$ cat src/rtl/cpu_types_pkg.sv
// Shared CPU types: word/register/opcode widths, opcodes, jump encodings, MEM-stage FSM states.
package cpu_types_pkg;
  typedef logic [31:0] word_t;
  typedef logic [4:0]  regbits_t;
  typedef logic [5:0]  opcode_t;

  localparam opcode_t J   = 6'h02;
  localparam opcode_t JAL = 6'h03;
  localparam opcode_t BEQ = 6'h04;
  localparam opcode_t BNE = 6'h05;
  localparam opcode_t LW  = 6'h23;
  localparam opcode_t SW  = 6'h2B;

  localparam logic [1:0] JMP_NONE = 2'b00;
  localparam logic [1:0] JMP_J    = 2'b01;
  localparam logic [1:0] JMP_JR   = 2'b10;

  typedef enum logic [1:0] {IDLE, ACCESS, HALTED} mem_state_t;

  // PC-relative branch target; wraps modulo 2^32
  function automatic word_t branch_target(input word_t cpc, input word_t imm);
    return cpc + (imm << 2);
  endfunction
endpackage

$ cat src/rtl/mem_stage_if.sv
// Data-cache request/response bundle between the MEM stage (master) and the cache (slave).
interface mem_stage_if;
  import cpu_types_pkg::*;
  logic  dmemREN, dmemWEN;
  word_t dmemaddr, dmemstore;
  word_t dmemload;
  logic  dhit;

  modport master(output dmemREN, dmemWEN, dmemaddr, dmemstore, input dmemload, dhit);
  modport slave (input dmemREN, dmemWEN, dmemaddr, dmemstore, output dmemload, dhit);
endinterface

$ cat src/rtl/mem_stage_branch.sv
// Branch/jump resolution for the MEM stage: decides taken and computes the redirect target.
module mem_branch_resolve
  import cpu_types_pkg::*;
(
  input  logic        branch,
  input  logic        zflag,
  input  opcode_t     opcode,
  input  logic [1:0]  jump,
  input  word_t       cpc,
  input  word_t       imm,
  input  word_t       regtarget,
  input  logic [25:0] jaddr,
  output logic        taken,
  output word_t       target
);
  always_comb begin
    taken  = 1'b0;
    target = '0;
    if (branch && ((opcode == BEQ && zflag) || (opcode == BNE && !zflag))) begin
      taken  = 1'b1;
      target = branch_target(cpc, imm);
    end else if (jump == JMP_J) begin
      taken  = 1'b1;
      target = {cpc[31:28], jaddr, 2'b00};
    end else if (jump == JMP_JR) begin
      taken  = 1'b1;
      target = regtarget;
    end
  end
endmodule

$ cat src/rtl/mem_stage.sv
// MEM stage: data-cache handshake FSM, branch/jump redirect and the MEM/WB register.
// Optional MEM_FWD_EN adds MEM/WB forwarding outputs for the hazard unit.
module mem_stage
  import cpu_types_pkg::*;
(
  input  logic        CLK,
  input  logic        nRST,
  input  logic        ex_valid,
  input  word_t       ex_cpc, ex_aluout, ex_writeData, ex_imm, ex_regtarget,
  input  logic        ex_regWrite, ex_memtoReg, ex_halt, ex_branch, ex_zflag, ex_dren, ex_dwen,
  input  logic [1:0]  ex_jump,
  input  regbits_t    ex_wsel,
  input  logic [25:0] ex_jaddr,
  input  opcode_t     ex_opcode,
  mem_stage_if.master dmem,
  output logic        mem_stall,
  output logic        pc_redirect,
  output word_t       pc_target,
  output logic        wb_valid, wb_regWrite, wb_memtoReg, wb_halt,
  output regbits_t    wb_wsel,
  output word_t       wb_aluout, wb_dload, wb_cpc
`ifdef MEM_FWD_EN
  ,
  output logic        fwd_en,
  output regbits_t    fwd_wsel,
  output word_t       fwd_data
`endif
);
  mem_state_t state;
  logic  mem_op, ld_wb, retire, br_taken;
  word_t br_target;

  assign mem_op = ex_valid && (ex_dren || ex_dwen);

  always_comb begin
    mem_stall = 1'b0;
    case (state)
      IDLE:    mem_stall = mem_op;
      ACCESS:  mem_stall = !dmem.dhit;
      default: mem_stall = 1'b0;
    endcase
  end

  // MEM/WB captures the instruction only when it completes here; otherwise a bubble
  assign ld_wb  = (state == IDLE && ex_valid && !mem_op) || (state == ACCESS && dmem.dhit);
  assign retire = ex_valid && !mem_stall && (state != HALTED);

  mem_branch_resolve u_br (
    .branch(ex_branch), .zflag(ex_zflag), .opcode(ex_opcode), .jump(ex_jump),
    .cpc(ex_cpc), .imm(ex_imm), .regtarget(ex_regtarget), .jaddr(ex_jaddr),
    .taken(br_taken), .target(br_target)
  );

  assign pc_redirect = retire && br_taken;
  assign pc_target   = pc_redirect ? br_target : '0;

`ifdef MEM_FWD_EN
  logic wb_jal;
`endif

  always_ff @(posedge CLK or negedge nRST) begin
    if (!nRST) begin
      state          <= IDLE;
      dmem.dmemREN   <= 1'b0;
      dmem.dmemWEN   <= 1'b0;
      dmem.dmemaddr  <= '0;
      dmem.dmemstore <= '0;
      wb_valid       <= 1'b0;
      wb_regWrite    <= 1'b0;
      wb_memtoReg    <= 1'b0;
      wb_halt        <= 1'b0;
      wb_wsel        <= '0;
      wb_aluout      <= '0;
      wb_dload       <= '0;
      wb_cpc         <= '0;
`ifdef MEM_FWD_EN
      wb_jal         <= 1'b0;
`endif
    end else begin
      wb_valid    <= ld_wb;
      wb_regWrite <= ld_wb && ex_regWrite;
      if (ld_wb) begin
        wb_memtoReg <= ex_memtoReg;
        wb_halt     <= ex_halt;
        wb_wsel     <= ex_wsel;
        wb_aluout   <= ex_aluout;
        wb_cpc      <= ex_cpc;
`ifdef MEM_FWD_EN
        wb_jal      <= (ex_opcode == JAL);
`endif
      end
      case (state)
        IDLE: begin
          if (mem_op) begin
            dmem.dmemaddr  <= ex_aluout;
            dmem.dmemstore <= ex_writeData;
            dmem.dmemREN   <= ex_dren;
            dmem.dmemWEN   <= ex_dwen && !ex_dren;
            state          <= ACCESS;
          end else if (ld_wb && ex_halt) begin
            state <= HALTED;
          end
        end
        ACCESS: begin
          if (dmem.dhit) begin
            if (dmem.dmemREN) wb_dload <= dmem.dmemload;
            dmem.dmemREN <= 1'b0;
            dmem.dmemWEN <= 1'b0;
            state        <= ex_halt ? HALTED : IDLE;
          end
        end
        default: state <= HALTED;
      endcase
    end
  end

`ifdef MEM_FWD_EN
  assign fwd_en   = wb_valid && wb_regWrite && (wb_wsel != '0);
  assign fwd_wsel = wb_wsel;
  assign fwd_data = wb_memtoReg ? wb_dload : (wb_jal ? wb_cpc : wb_aluout);
`endif
endmodule

$ cat src/flat_wrapper.sv
// flat-port wrapper written by rule: the top's interface ports become plain ports
module mem_stage_flat import cpu_types_pkg::*;
  (CLK, nRST, ex_valid, ex_cpc, ex_aluout, ex_writeData, ex_imm, ex_regtarget, ex_regWrite, ex_memtoReg, ex_halt, ex_branch, ex_zflag, ex_dren, ex_dwen, ex_jump, ex_wsel, ex_jaddr, ex_opcode, mem_stall, pc_redirect, pc_target, wb_valid, wb_regWrite, wb_memtoReg, wb_halt, wb_wsel, wb_aluout, wb_dload, wb_cpc, dmem_dmemREN, dmem_dmemWEN, dmem_dmemaddr, dmem_dmemstore, dmem_dmemload, dmem_dhit);
  mem_stage_if dmem_i ();
  input  logic CLK;
  input  logic nRST;
  input  logic ex_valid;
  input  word_t ex_cpc;
  input  word_t ex_aluout;
  input  word_t ex_writeData;
  input  word_t ex_imm;
  input  word_t ex_regtarget;
  input  logic ex_regWrite;
  input  logic ex_memtoReg;
  input  logic ex_halt;
  input  logic ex_branch;
  input  logic ex_zflag;
  input  logic ex_dren;
  input  logic ex_dwen;
  input  logic [1:0] ex_jump;
  input  regbits_t ex_wsel;
  input  logic [25:0] ex_jaddr;
  input  opcode_t ex_opcode;
  output logic mem_stall;
  output logic pc_redirect;
  output word_t pc_target;
  output logic wb_valid;
  output logic wb_regWrite;
  output logic wb_memtoReg;
  output logic wb_halt;
  output regbits_t wb_wsel;
  output word_t wb_aluout;
  output word_t wb_dload;
  output word_t wb_cpc;
  output wire logic [$bits(dmem_i.dmemREN)-1:0] dmem_dmemREN;
  output wire logic [$bits(dmem_i.dmemWEN)-1:0] dmem_dmemWEN;
  output wire logic [$bits(dmem_i.dmemaddr)-1:0] dmem_dmemaddr;
  output wire logic [$bits(dmem_i.dmemstore)-1:0] dmem_dmemstore;
  input wire logic [$bits(dmem_i.dmemload)-1:0] dmem_dmemload;
  input wire logic [$bits(dmem_i.dhit)-1:0] dmem_dhit;
  assign dmem_dmemREN = dmem_i.dmemREN;
  assign dmem_dmemWEN = dmem_i.dmemWEN;
  assign dmem_dmemaddr = dmem_i.dmemaddr;
  assign dmem_dmemstore = dmem_i.dmemstore;
  assign dmem_i.dmemload = dmem_dmemload;
  assign dmem_i.dhit = dmem_dhit;
  mem_stage u_core (.CLK(CLK), .nRST(nRST), .ex_valid(ex_valid), .ex_cpc(ex_cpc), .ex_aluout(ex_aluout), .ex_writeData(ex_writeData), .ex_imm(ex_imm), .ex_regtarget(ex_regtarget), .ex_regWrite(ex_regWrite), .ex_memtoReg(ex_memtoReg), .ex_halt(ex_halt), .ex_branch(ex_branch), .ex_zflag(ex_zflag), .ex_dren(ex_dren), .ex_dwen(ex_dwen), .ex_jump(ex_jump), .ex_wsel(ex_wsel), .ex_jaddr(ex_jaddr), .ex_opcode(ex_opcode), .dmem(dmem_i), .mem_stall(mem_stall), .pc_redirect(pc_redirect), .pc_target(pc_target), .wb_valid(wb_valid), .wb_regWrite(wb_regWrite), .wb_memtoReg(wb_memtoReg), .wb_halt(wb_halt), .wb_wsel(wb_wsel), .wb_aluout(wb_aluout), .wb_dload(wb_dload), .wb_cpc(wb_cpc));
endmodule
$ cat config.mk
export PLATFORM = ihp-sg13g2
export DESIGN_NAME = mem_stage_flat
export DESIGN_NICKNAME = d
export VERILOG_FILES = /design/src/rtl/cpu_types_pkg.sv /design/src/rtl/mem_stage_if.sv /design/src/rtl/mem_stage_branch.sv /design/src/rtl/mem_stage.sv /design/src/flat_wrapper.sv
export SDC_FILE = /design/constraint.sdc
export NUM_CORES = 1
export LEC_CHECK = 0
export BUFFER_PORTS_ARGS = -buffer_cell sg13g2_buf_2
export CORE_UTILIZATION = 46
export DETAILED_ROUTE_END_ITERATION = 7
export MAX_ROUTING_LAYER = Metal4
export PLACE_DENSITY = 0.79
export SKIP_CTS_REPAIR_TIMING = 1
export SLEW_MARGIN = 10
export SYNTH_ARGS = -nofsm -noshare
export SYNTH_HDL_FRONTEND = slang
export SYNTH_HIERARCHICAL = 1
export SYNTH_SLANG_ARGS = --single-unit
$ cat constraint.sdc
create_clock -name CLK -period 2 [get_ports CLK]
set_input_delay 0.1 -clock CLK [delete_from_list [all_inputs] [get_ports CLK]]
set_output_delay 0.1 -clock CLK [all_outputs]
set_load 0.01 [all_outputs]
==> results of run 1 <==
==> power groups by stage <==
stage | Sequential, W | Clock [W] | Combinational, W
6_report | 0.00735 | 0.00368 | 0.00390
5_1_grt | 0.00744 | 0.00384 | 0.00417
4_1_cts | 0.00726 | 0.00362 | 0.00363
3_5_place_dp | 0.00726 | 0 | 0.00358
3_3_place_gp | 0.00721 | 0 | 0.00350
2_1_floorplan | 0.00749 | 0 | 0.00134
==> critical path, cell delays in order <==
cell	delay, ns
buf_8	0.05
and3_1	0.15
a221oi_1	0.07
nand3b_1	0.21
a21o_1	0.18
o21ai_1	0.13
a21o_2	0.16
nor4_2	0.05
nor4_2	0.17
buf_2	0.14
nor4_2	0.04
or4_1	0.22
buf_1	0.08
nor4_1	0.16
a221oi_1	0.08
and2_1	0.10
buf_2	0.08
==> cell type report <==
| class | count | area share |
|---|---|---|
| Sequential cell | 173 | 0.321 |
| Multi-Input combinational cell | 668 | 0.315 |
| Timing Repair Buffer | 780 | 0.287 |
| Clock buffer | 49 | 0.0570 |
| Inverter | 85 | 0.0175 |
| Clock inverter | 13 | 0.00268 |
==> metal layers <==
layer | track usage | wire length [um] | vias up
Metal1 | - | - | 5238
Metal2 | 0.309 | 31100 | 5432
Metal3 | 0.184 | 25400 | 538
Metal4 | 0.00353 | 4030 | 0
Metal5 | - | 0 | -
==> registers in the layout (all words and copies together) (netlist names) <==
| signal | cells |
|---|---|
| u_core/wb_valid | 1 |
| u_core/dmem.dmemaddr | 32 |
| u_core/dmem.dmemWEN | 1 |
| u_core/wb_regWrite | 1 |
| u_core/wb_cpc | 32 |
| u_core/dmem.dmemstore | 32 |
| u_core/state | 2 |
| u_core/dmem.dmemREN | 1 |
| u_core/wb_halt | 1 |
| u_core/wb_dload | 32 |
| u_core/wb_aluout | 32 |
| u_core/wb_wsel | 5 |
| u_core/wb_memtoReg | 1 |
==> cells in the mapped netlist <==
cell type	n	area (um^2)
a21o_1	85	1080
and4_1	1	14.5
or4_1	4	58.1
buf_1	39	283
buf_16	4	181
nor3_2	1	16.3
nor4_1	9	98.0
a21oi_1	51	463
a22oi_1	7	75.9
nor2_1	32	232
mux2_1	98	1780
or2_1	7	63.5
xnor2_1	42	610
o21ai_1	29	263
nand2_1	24	174
nor4_2	4	87.1
nor3_1	5	45.4
buf_8	22	519
and2_1	40	363
xor2_1	16	232
and3_1	5	63.5
a21o_2	1	14.5
a221oi_1	105	1520
dfrbpq_1	173	8480
nand3b_1	3	38.1
buf_2	18	163
or3_1	5	63.5
buf_4	11	160
nand3_1	9	81.6
nand2b_1	7	63.5
nor2_2	2	21.8
nand2b_2	1	14.5
inv_1	85	463
nor2b_1	75	680
==> logic make-up (layout without fill, tap and decap cells) <==
family / after synthesis / after routing
XOR/XNOR: 58 / 58
multiplexers: 98 / 98
buffers and inverters: 179 / 927
flip-flops: 173 / 173
AND/OR/NAND/NOR: 234 / 234
AO/OA/AOI/OAI: 278 / 278
==> through the flow <==
step | cells | utilization
after floorplan | 1020 | -
after global placement | 1586 | 0.581
after detailed placement | 1586 | 0.581
after CTS | 1648 | 0.621
after global routing | 1768 | 0.672
final | 1768 | 0.672
==> how the worst max path moves through the flow <==
stage / start / to / cells after the start
after floorplan: ex_cpc[7] / pc_target[31] / 15
after CTS: ex_cpc[2] / pc_target[31] / 15
after detailed placement: ex_cpc[2] / pc_target[31] / 15
after global routing: ex_imm[0] / pc_target[31] / 16
final: ex_cpc[3] / pc_target[31] / 17
after global placement: ex_cpc[2] / pc_target[31] / 15
==> metrics, run 1 <==
compound-cell area share of the yosys netlist=0.185; power share of the combinational group=0.261; vias per inst=6.34; RR Endpoint=u_core/wb_cpc[14]; NetSw=0.00383 W; site row count=52; IO Count=447; syn nets=1262; max-fanout violation count=1; XOR/XNOR Fraction of Synth Area=0.0456; R2R Setup Slk=0.43 ns; largest family of logic cells by synthesized area=compound AO/OA/AOI/OAI gates; max_cap viols=0; mux cell area share after synthesis=0.0963; Clock Power Share=0.247; HP Class=input pin to register; first-pass GRT wire length=77.5 mm; Slew @ Worst Pin=0.425 ns; min cycle time layout=2.27 ns; Ant. Diodes=0; arrival time at the worst endpoint=2.17 ns; Crit Path Class=input pin to output pin; sw frac=0.257; Max Buffers Root-to-Sink=3; Die X=235 um; Min-Delay Endpoint=u_core/dmem.dmemWEN; Hold Path Depth=4; crit path max fanout=4; Ys Warns=5; Hold Startpoint=ex_dwen; pre-CTS WS=-0.259 ns; vias in the first global route=10385; most common cell after layout, fill and taps aside=buf_2; share of cells above drive strength 1=0.301; worst-skew pair later-pin latency=0.38 ns; fill count=1725; register area share after synthesis=0.459; all-layer global routing usage=0.167; root cell of the clock tree=buf_8; Syn-to-layout area delta=42.9%; Multi-input gate area=8310 um^2; Inserted Clock Buffers=49; 1st-iter DRT viols=936; final hold vios=1; placed cell area=22800 um^2; relative slew slack=0.831; initial antenna violation count=0; Buffers on Ports=444; RSZ-0062 raised after global routing=yes; Mapped Cells=1020; largest net degree at the start of global routing=17; die height=235 um; final WL=60.5 mm; clk slew on worst S/H paths=0.03 ns; final number of max-transition violations=0; Flop pwr share=0.492; final setup fails=11; Hold WS=-0.00139 ns; CTS tree=done; area share of and/or/nand/nor cells after synthesis=0.118; synthesized area per cell=18.1 um^2; cell area after synthesis=18500 um^2; Tot Pwr=0.0149 W; die area=55400 um^2; worst r2r src=u_core/state[0]; post-layout instance area=26400 um^2; Post-DRT Antenna Nets=0; Detailed Routing Iterations Pass 1=5; Vias=11208; Achievable Freq=440 MHz; status=finished with violations; Worst setup EP type=output pin; failing checks=negative hold slack, max-fanout violations, negative setup slack; VDD IR max=0.0134 V; Overflow after GRT=0; Max H-tree Level=5; CORE AREA=39200 um^2; total internal power=0.0111 W; # clock sinks=173; DP Wirelength=42.1 mm; setup TNS=-1.06 ns; Leakage Power=1060 nW; tap cell count=0; most frequent cells in the layout=buf_2 (457), buf_1 (210), dfrbpq_1 (173), dlygate4sd3_1 (108), a221oi_1 (105); RePlAce Congestion=0.778; Residual DRC=0; required time of the critical path=1.90 ns; drt wl/cell=34.2 um; final net count=1999; Tcrit/Tclk final=1.14; Reg area=8480 um^2; final worst slack=-0.271 ns; skew final=0.0137 ns; nature of the critical path startpoint=input pin; initial core utilization=0.470; Yosys reg bits=173; Distinct cells, synth=34; worst r2r path cells=6; power per cell area=566 nW/um^2
Power figures use the tool's default switching activity.
==> run 2: changes to the inputs <==
--- a/config.mk
+++ b/config.mk
@@ -9,7 +9,7 @@
 export CORE_UTILIZATION = 46
 export DETAILED_ROUTE_END_ITERATION = 7
 export MAX_ROUTING_LAYER = Metal4
-export PLACE_DENSITY = 0.79
+export PLACE_DENSITY = 0.81
 export SKIP_CTS_REPAIR_TIMING = 1
 export SLEW_MARGIN = 10
 export SYNTH_ARGS = -nofsm -noshare
==> run 2 against run 1 <==
Net effect: the flow finishes with violations (max-fanout violations, negative setup slack); clock power hardly changed; first-iteration DRC count is 30% higher; sequential share of layout area is 0.25 points lower; non-clock buffer count is 5 higher; core utilization is 0.52 points higher; die area stayed put; cell area is 0.77% higher; largest cell class unchanged.
==> metrics, run 2 (synthesized netlist as in run 1, its figures left out) <==
Leakage Power=1040 nW; Die X=235 um; skew final=0.0109 ns; Achievable Freq=435 MHz; final number of max-transition violations=0; Buffers on Ports=444; setup TNS=-1.11 ns; Multi-input gate area=8350 um^2; status=finished with violations; CORE AREA=39200 um^2; final WL=62.3 mm; sw frac=0.260; DP Wirelength=41.8 mm; CP peak stage delay=0.22 ns; CP Cell Sequence=buf_16 -> a21o_1 -> a221oi_1 -> nand3b_1 -> buf_1 -> a21o_1 -> a21oi_2 -> a21o_2 -> nor4_2 -> nor4_2 -> buf_2 -> nor4_2 -> or4_1 -> or3_1 -> a221oi_1 -> and2_1 -> buf_2; Crit Path Class=input pin to output pin; Reg area=8480 um^2; Overflow after GRT=0; Clock Power Share=0.245; HP Class=input pin to register; VDD IR max=0.0103 V; Detailed Routing Iterations Pass 1=5; root cell of the clock tree=buf_8; power per cell area=565 nW/um^2; RePlAce Congestion=0.746; vias in the first global route=10265; Top Layer Used=Metal4; crit path max fanout=4; Residual DRC=0; power share of the combinational group=0.264; Tot Pwr=0.0150 W; # clock sinks=173; RSZ-0062 raised after global routing=yes; CTS tree=done; Ant. Diodes=0; fill count=1753; tap cell count=0; DR WL Metal3=25.6 mm; failing checks=max-fanout violations, negative setup slack; first-pass GRT wire length=77.6 mm; all-layer global routing usage=0.167; nature of the critical path startpoint=input pin; Vias=11260; die area=55400 um^2; placed cell area=22800 um^2; Inserted Clock Buffers=49; Tcrit/Tclk final=1.15; largest net degree at the start of global routing=17; initial antenna violation count=0; slowest CP cell=or4_1; relative slew slack=0.799; IO Count=447; Metal4 wire len=4.40 mm; 1st-iter DRT viols=1214; vias per inst=6.35; share of cells above drive strength 1=0.305; clk slew on worst S/H paths=0.03 ns; Syn-to-layout area delta=44.0%; Max H-tree Level=5; required time of the critical path=1.90 ns; initial core utilization=0.470; Post-DRT Antenna Nets=0; pre-CTS WS=-0.265 ns; total internal power=0.0111 W; final hold vios=0; worst r2r path cells=5; Most Frequent Cell on Critical Path=nor4_2; Hold WS=0.00150 ns; site row count=52; arrival time at the worst endpoint=2.20 ns; final worst slack=-0.299 ns; Slew @ Worst Pin=0.504 ns; max-fanout violation count=1; Worst setup EP type=output pin; post-layout instance area=26600 um^2; most frequent cells in the layout=buf_2 (452), buf_1 (216), dfrbpq_1 (173), dlygate4sd3_1 (106), a221oi_1 (105); Hold Path Depth=4; min cycle time layout=2.30 ns; Max Buffers Root-to-Sink=3; final net count=2004; max_cap viols=0; die height=235 um; final setup fails=11; wire length on Metal2=32.3 mm; Flop pwr share=0.491; NetSw=0.00390 W; drt wl/cell=35.1 um; worst-skew pair later-pin latency=0.37 ns; most common cell after layout, fill and taps aside=buf_2
[run 2: per-layer routing]
layer	track usage	vias to the layer above
Metal2	0.306	5419
Metal1	-	5241
Metal3	0.188	600
Metal5	-	-
Metal4	0.00244	0
[run 2: worst max-delay path: cells and delay by family]
| family | cells | cell delay [ns] |
|---|---|---|
| AND/OR/NAND/NOR | 7 | 0.95 |
| buffers and inverters | 4 | 0.40 |
| AO/OA/AOI/OAI | 6 | 0.74 |
[run 2: stage by stage]
step / cells / util
finish: 1773 / 0.677
CTS: 1657 / 0.622
global placement: 1595 / 0.582
floorplan: 1020 / -
detailed placement: 1595 / 0.582
global route: 1773 / 0.677
[run 2: final timing paths]
kind / from / end / slack [ns]
max in group asynchronous: nRST / u_core/wb_dload[10] / 1.25
min: ex_dwen / u_core/dmem.dmemWEN / 0.002
min in group asynchronous: nRST / u_core/dmem.dmemstore[25] / 0.13
max: ex_imm[0] / pc_target[31] / -0.30
min reg2reg: u_core/dmem.dmemWEN / u_core/dmem.dmemWEN / 0.30
max reg2reg: u_core/state[1] / u_core/dmem.dmemstore[21] / 0.40
[run 2: power groups by stage]
stage / clock network (W) / registers, W / logic, W
finish: 0.00368 / 0.00737 / 0.00396
global route: 0.00383 / 0.00745 / 0.00424
CTS: 0.00360 / 0.00727 / 0.00365
detailed placement: 0 / 0.00727 / 0.00358
global placement: 0 / 0.00721 / 0.00350
floorplan: 0 / 0.00749 / 0.00134
[run 2: cell type report]
type                       instances  area share
clock buffer                      49      0.0566
multi-input combinational        668       0.314
timing repair buffer             785       0.291
sequential                       173       0.319
inverter                          85      0.0174
clock inverter                    13     0.00266
==> run 3: changes to the inputs <==
--- a/config.mk
+++ b/config.mk
@@ -10,6 +10,7 @@
 export DETAILED_ROUTE_END_ITERATION = 7
 export MAX_ROUTING_LAYER = Metal4
 export PLACE_DENSITY = 0.81
+export REMOVE_ABC_BUFFERS = 1
 export SKIP_CTS_REPAIR_TIMING = 1
 export SLEW_MARGIN = 10
 export SYNTH_ARGS = -nofsm -noshare
==> run 3 against run 2 <==
Net effect: the flow still finishes with violations (max-fanout violations, negative setup slack); sequential power is essentially flat; die area is the same; routed wire length shrank 3.9%; core utilization shrank 0.29 points; first-iteration DRC count shrank 19%; sequential share of layout area grew 0.14 points; critical endpoint unchanged; largest cell class unchanged.
==> metrics, run 3 (synthesized netlist as in run 1, its figures left out) <==
status=finished with violations; failing checks=max-fanout violations, negative setup slack; final cell count without fillers=1775; Vias=11152; worst r2r path cells=5; arrival time at the worst endpoint=2.22 ns; CORE AREA=39200 um^2; final setup fails=11; Slew @ Worst Pin=0.432 ns; 1st-iter DRT viols=980; most common cell after layout, fill and taps aside=buf_2; Max Buffers Root-to-Sink=3; Residual DRC=0; required time of the critical path=1.90 ns; Die X=235 um; root cell of the clock tree=buf_8; initial antenna violation count=0; Tcrit/Tclk final=1.16; skew final=0.0139 ns; largest net degree at the start of global routing=17; vias per inst=6.28; RSZ-0062 raised after global routing=yes; Inserted Clock Buffers=49; Worst setup EP type=output pin; final WL=59.9 mm; min cycle time layout=2.32 ns; Post-DRT Antenna Nets=0; crit path max fanout=5; nature of the critical path startpoint=input pin; Ant. Diodes=0; max_cap viols=0; Hold Path Depth=3; Detailed Routing Iterations Pass 1=6; RePlAce Congestion=0.746; initial core utilization=0.470; relative slew slack=0.828; Crit Path Class=input pin to output pin; max-fanout violation count=1; share of cells above drive strength 1=0.306; dpl cells=1606; final worst slack=-0.319 ns; pre-CTS WS=-0.310 ns; Tot Pwr=0.0148 W; Setup crit start=ex_imm[0]; IO Count=447; fill count=1733; Leakage Power=1050 nW; all-layer global routing usage=0.165; clk slew on worst S/H paths=0.03 ns; Final Util=0.675; Reg area=8480 um^2; VDD IR max=0.0101 V; Overflow after GRT=0; Multi-input gate area=8300 um^2; Buffers on Ports=444; power per cell area=560 nW/um^2; # clock sinks=173; vias in the first global route=10471; Hold Startpoint=ex_wsel[3]; HP Class=input pin to register; DP Wirelength=42.2 mm; die height=235 um; first-pass GRT wire length=77.1 mm; final hold vios=0; Syn-to-layout area delta=43.4%; Achievable Freq=431 MHz; final number of max-transition violations=0; most frequent cells in the layout=buf_2 (462), buf_1 (211), dfrbpq_1 (173), a221oi_1 (105), dlygate4sd3_1 (104); drt wl/cell=33.7 um; worst r2r src=u_core/state[1]; site row count=52; Max H-tree Level=5; worst-skew pair later-pin latency=0.37 ns; R2R Setup Slk=0.36 ns; CTS tree=done; final net count=2006; tap cell count=0; die area=55400 um^2
## run 3: cell count changes in the layout (fill, tap and decap cells not counted), sizes merged
cell,delta
buf,+4
dlygate4sd3,-2
## run 3: final timing paths
path | end
worst max register to register | u_core/wb_dload[9]
max in group asynchronous | u_core/wb_cpc[2]
worst min register to register | u_core/dmem.dmemWEN
min in group asynchronous | u_core/wb_aluout[22]
worst min-delay path | u_core/wb_wsel[3]
worst max-delay path | pc_target[31]
## run 3: area by class of cell
class / instances / share of cell area
Clock buffer: 49 / 0.0568
Clock inverter: 13 / 0.00267
Inverter: 85 / 0.0175
Multi-Input combinational cell: 668 / 0.313
Sequential cell: 173 / 0.320
Timing Repair Buffer: 787 / 0.289
## run 3: worst max-delay path: stages
cell and delay, ns:
buf_16 0.05, a21o_1 0.12, a221oi_1 0.10, buf_2 0.12
nand3b_1 0.17, a21o_1 0.18, o21ai_1 0.13, a21o_2 0.16
nor4_2 0.04, nor4_2 0.14, buf_2 0.14, nor4_2 0.04
or4_1 0.23, or3_1 0.15, a221oi_1 0.13, and2_1 0.12
buf_2 0.08
## run 3: per-layer routing
| layer | GRT usage | vias up | wire, um |
|---|---|---|---|
| Metal3 | 0.197 | 500 | 26200 |
| Metal1 | - | 5254 | - |
| Metal5 | - | - | 0 |
| Metal2 | 0.286 | 5398 | 30400 |
| Metal4 | 0.00267 | 0 | 3270 |
## run 3: stage by stage
step	hold slack [ns]	setup TNS (ns)	area, um^2
6_report	0.00358	-1.99	26500
5_1_grt	0.00104	-3.50	26500
4_1_cts	-0.119	-2.01	24500
3_5_place_dp	0.267	-1.86	23000
3_3_place_gp	0.264	-1.43	23000
2_1_floorplan	0.196	-198.80	17200
## run 3: where the power goes
part / internal, W / total, W / switching [W]
clock: 0.00239 / 0.00364 / 0.00125
sequential: 0.00674 / 0.00735 / 0.000608
combinational: 0.00195 / 0.00383 / 0.00188
total: 0.0111 / 0.0148 / 0.00373
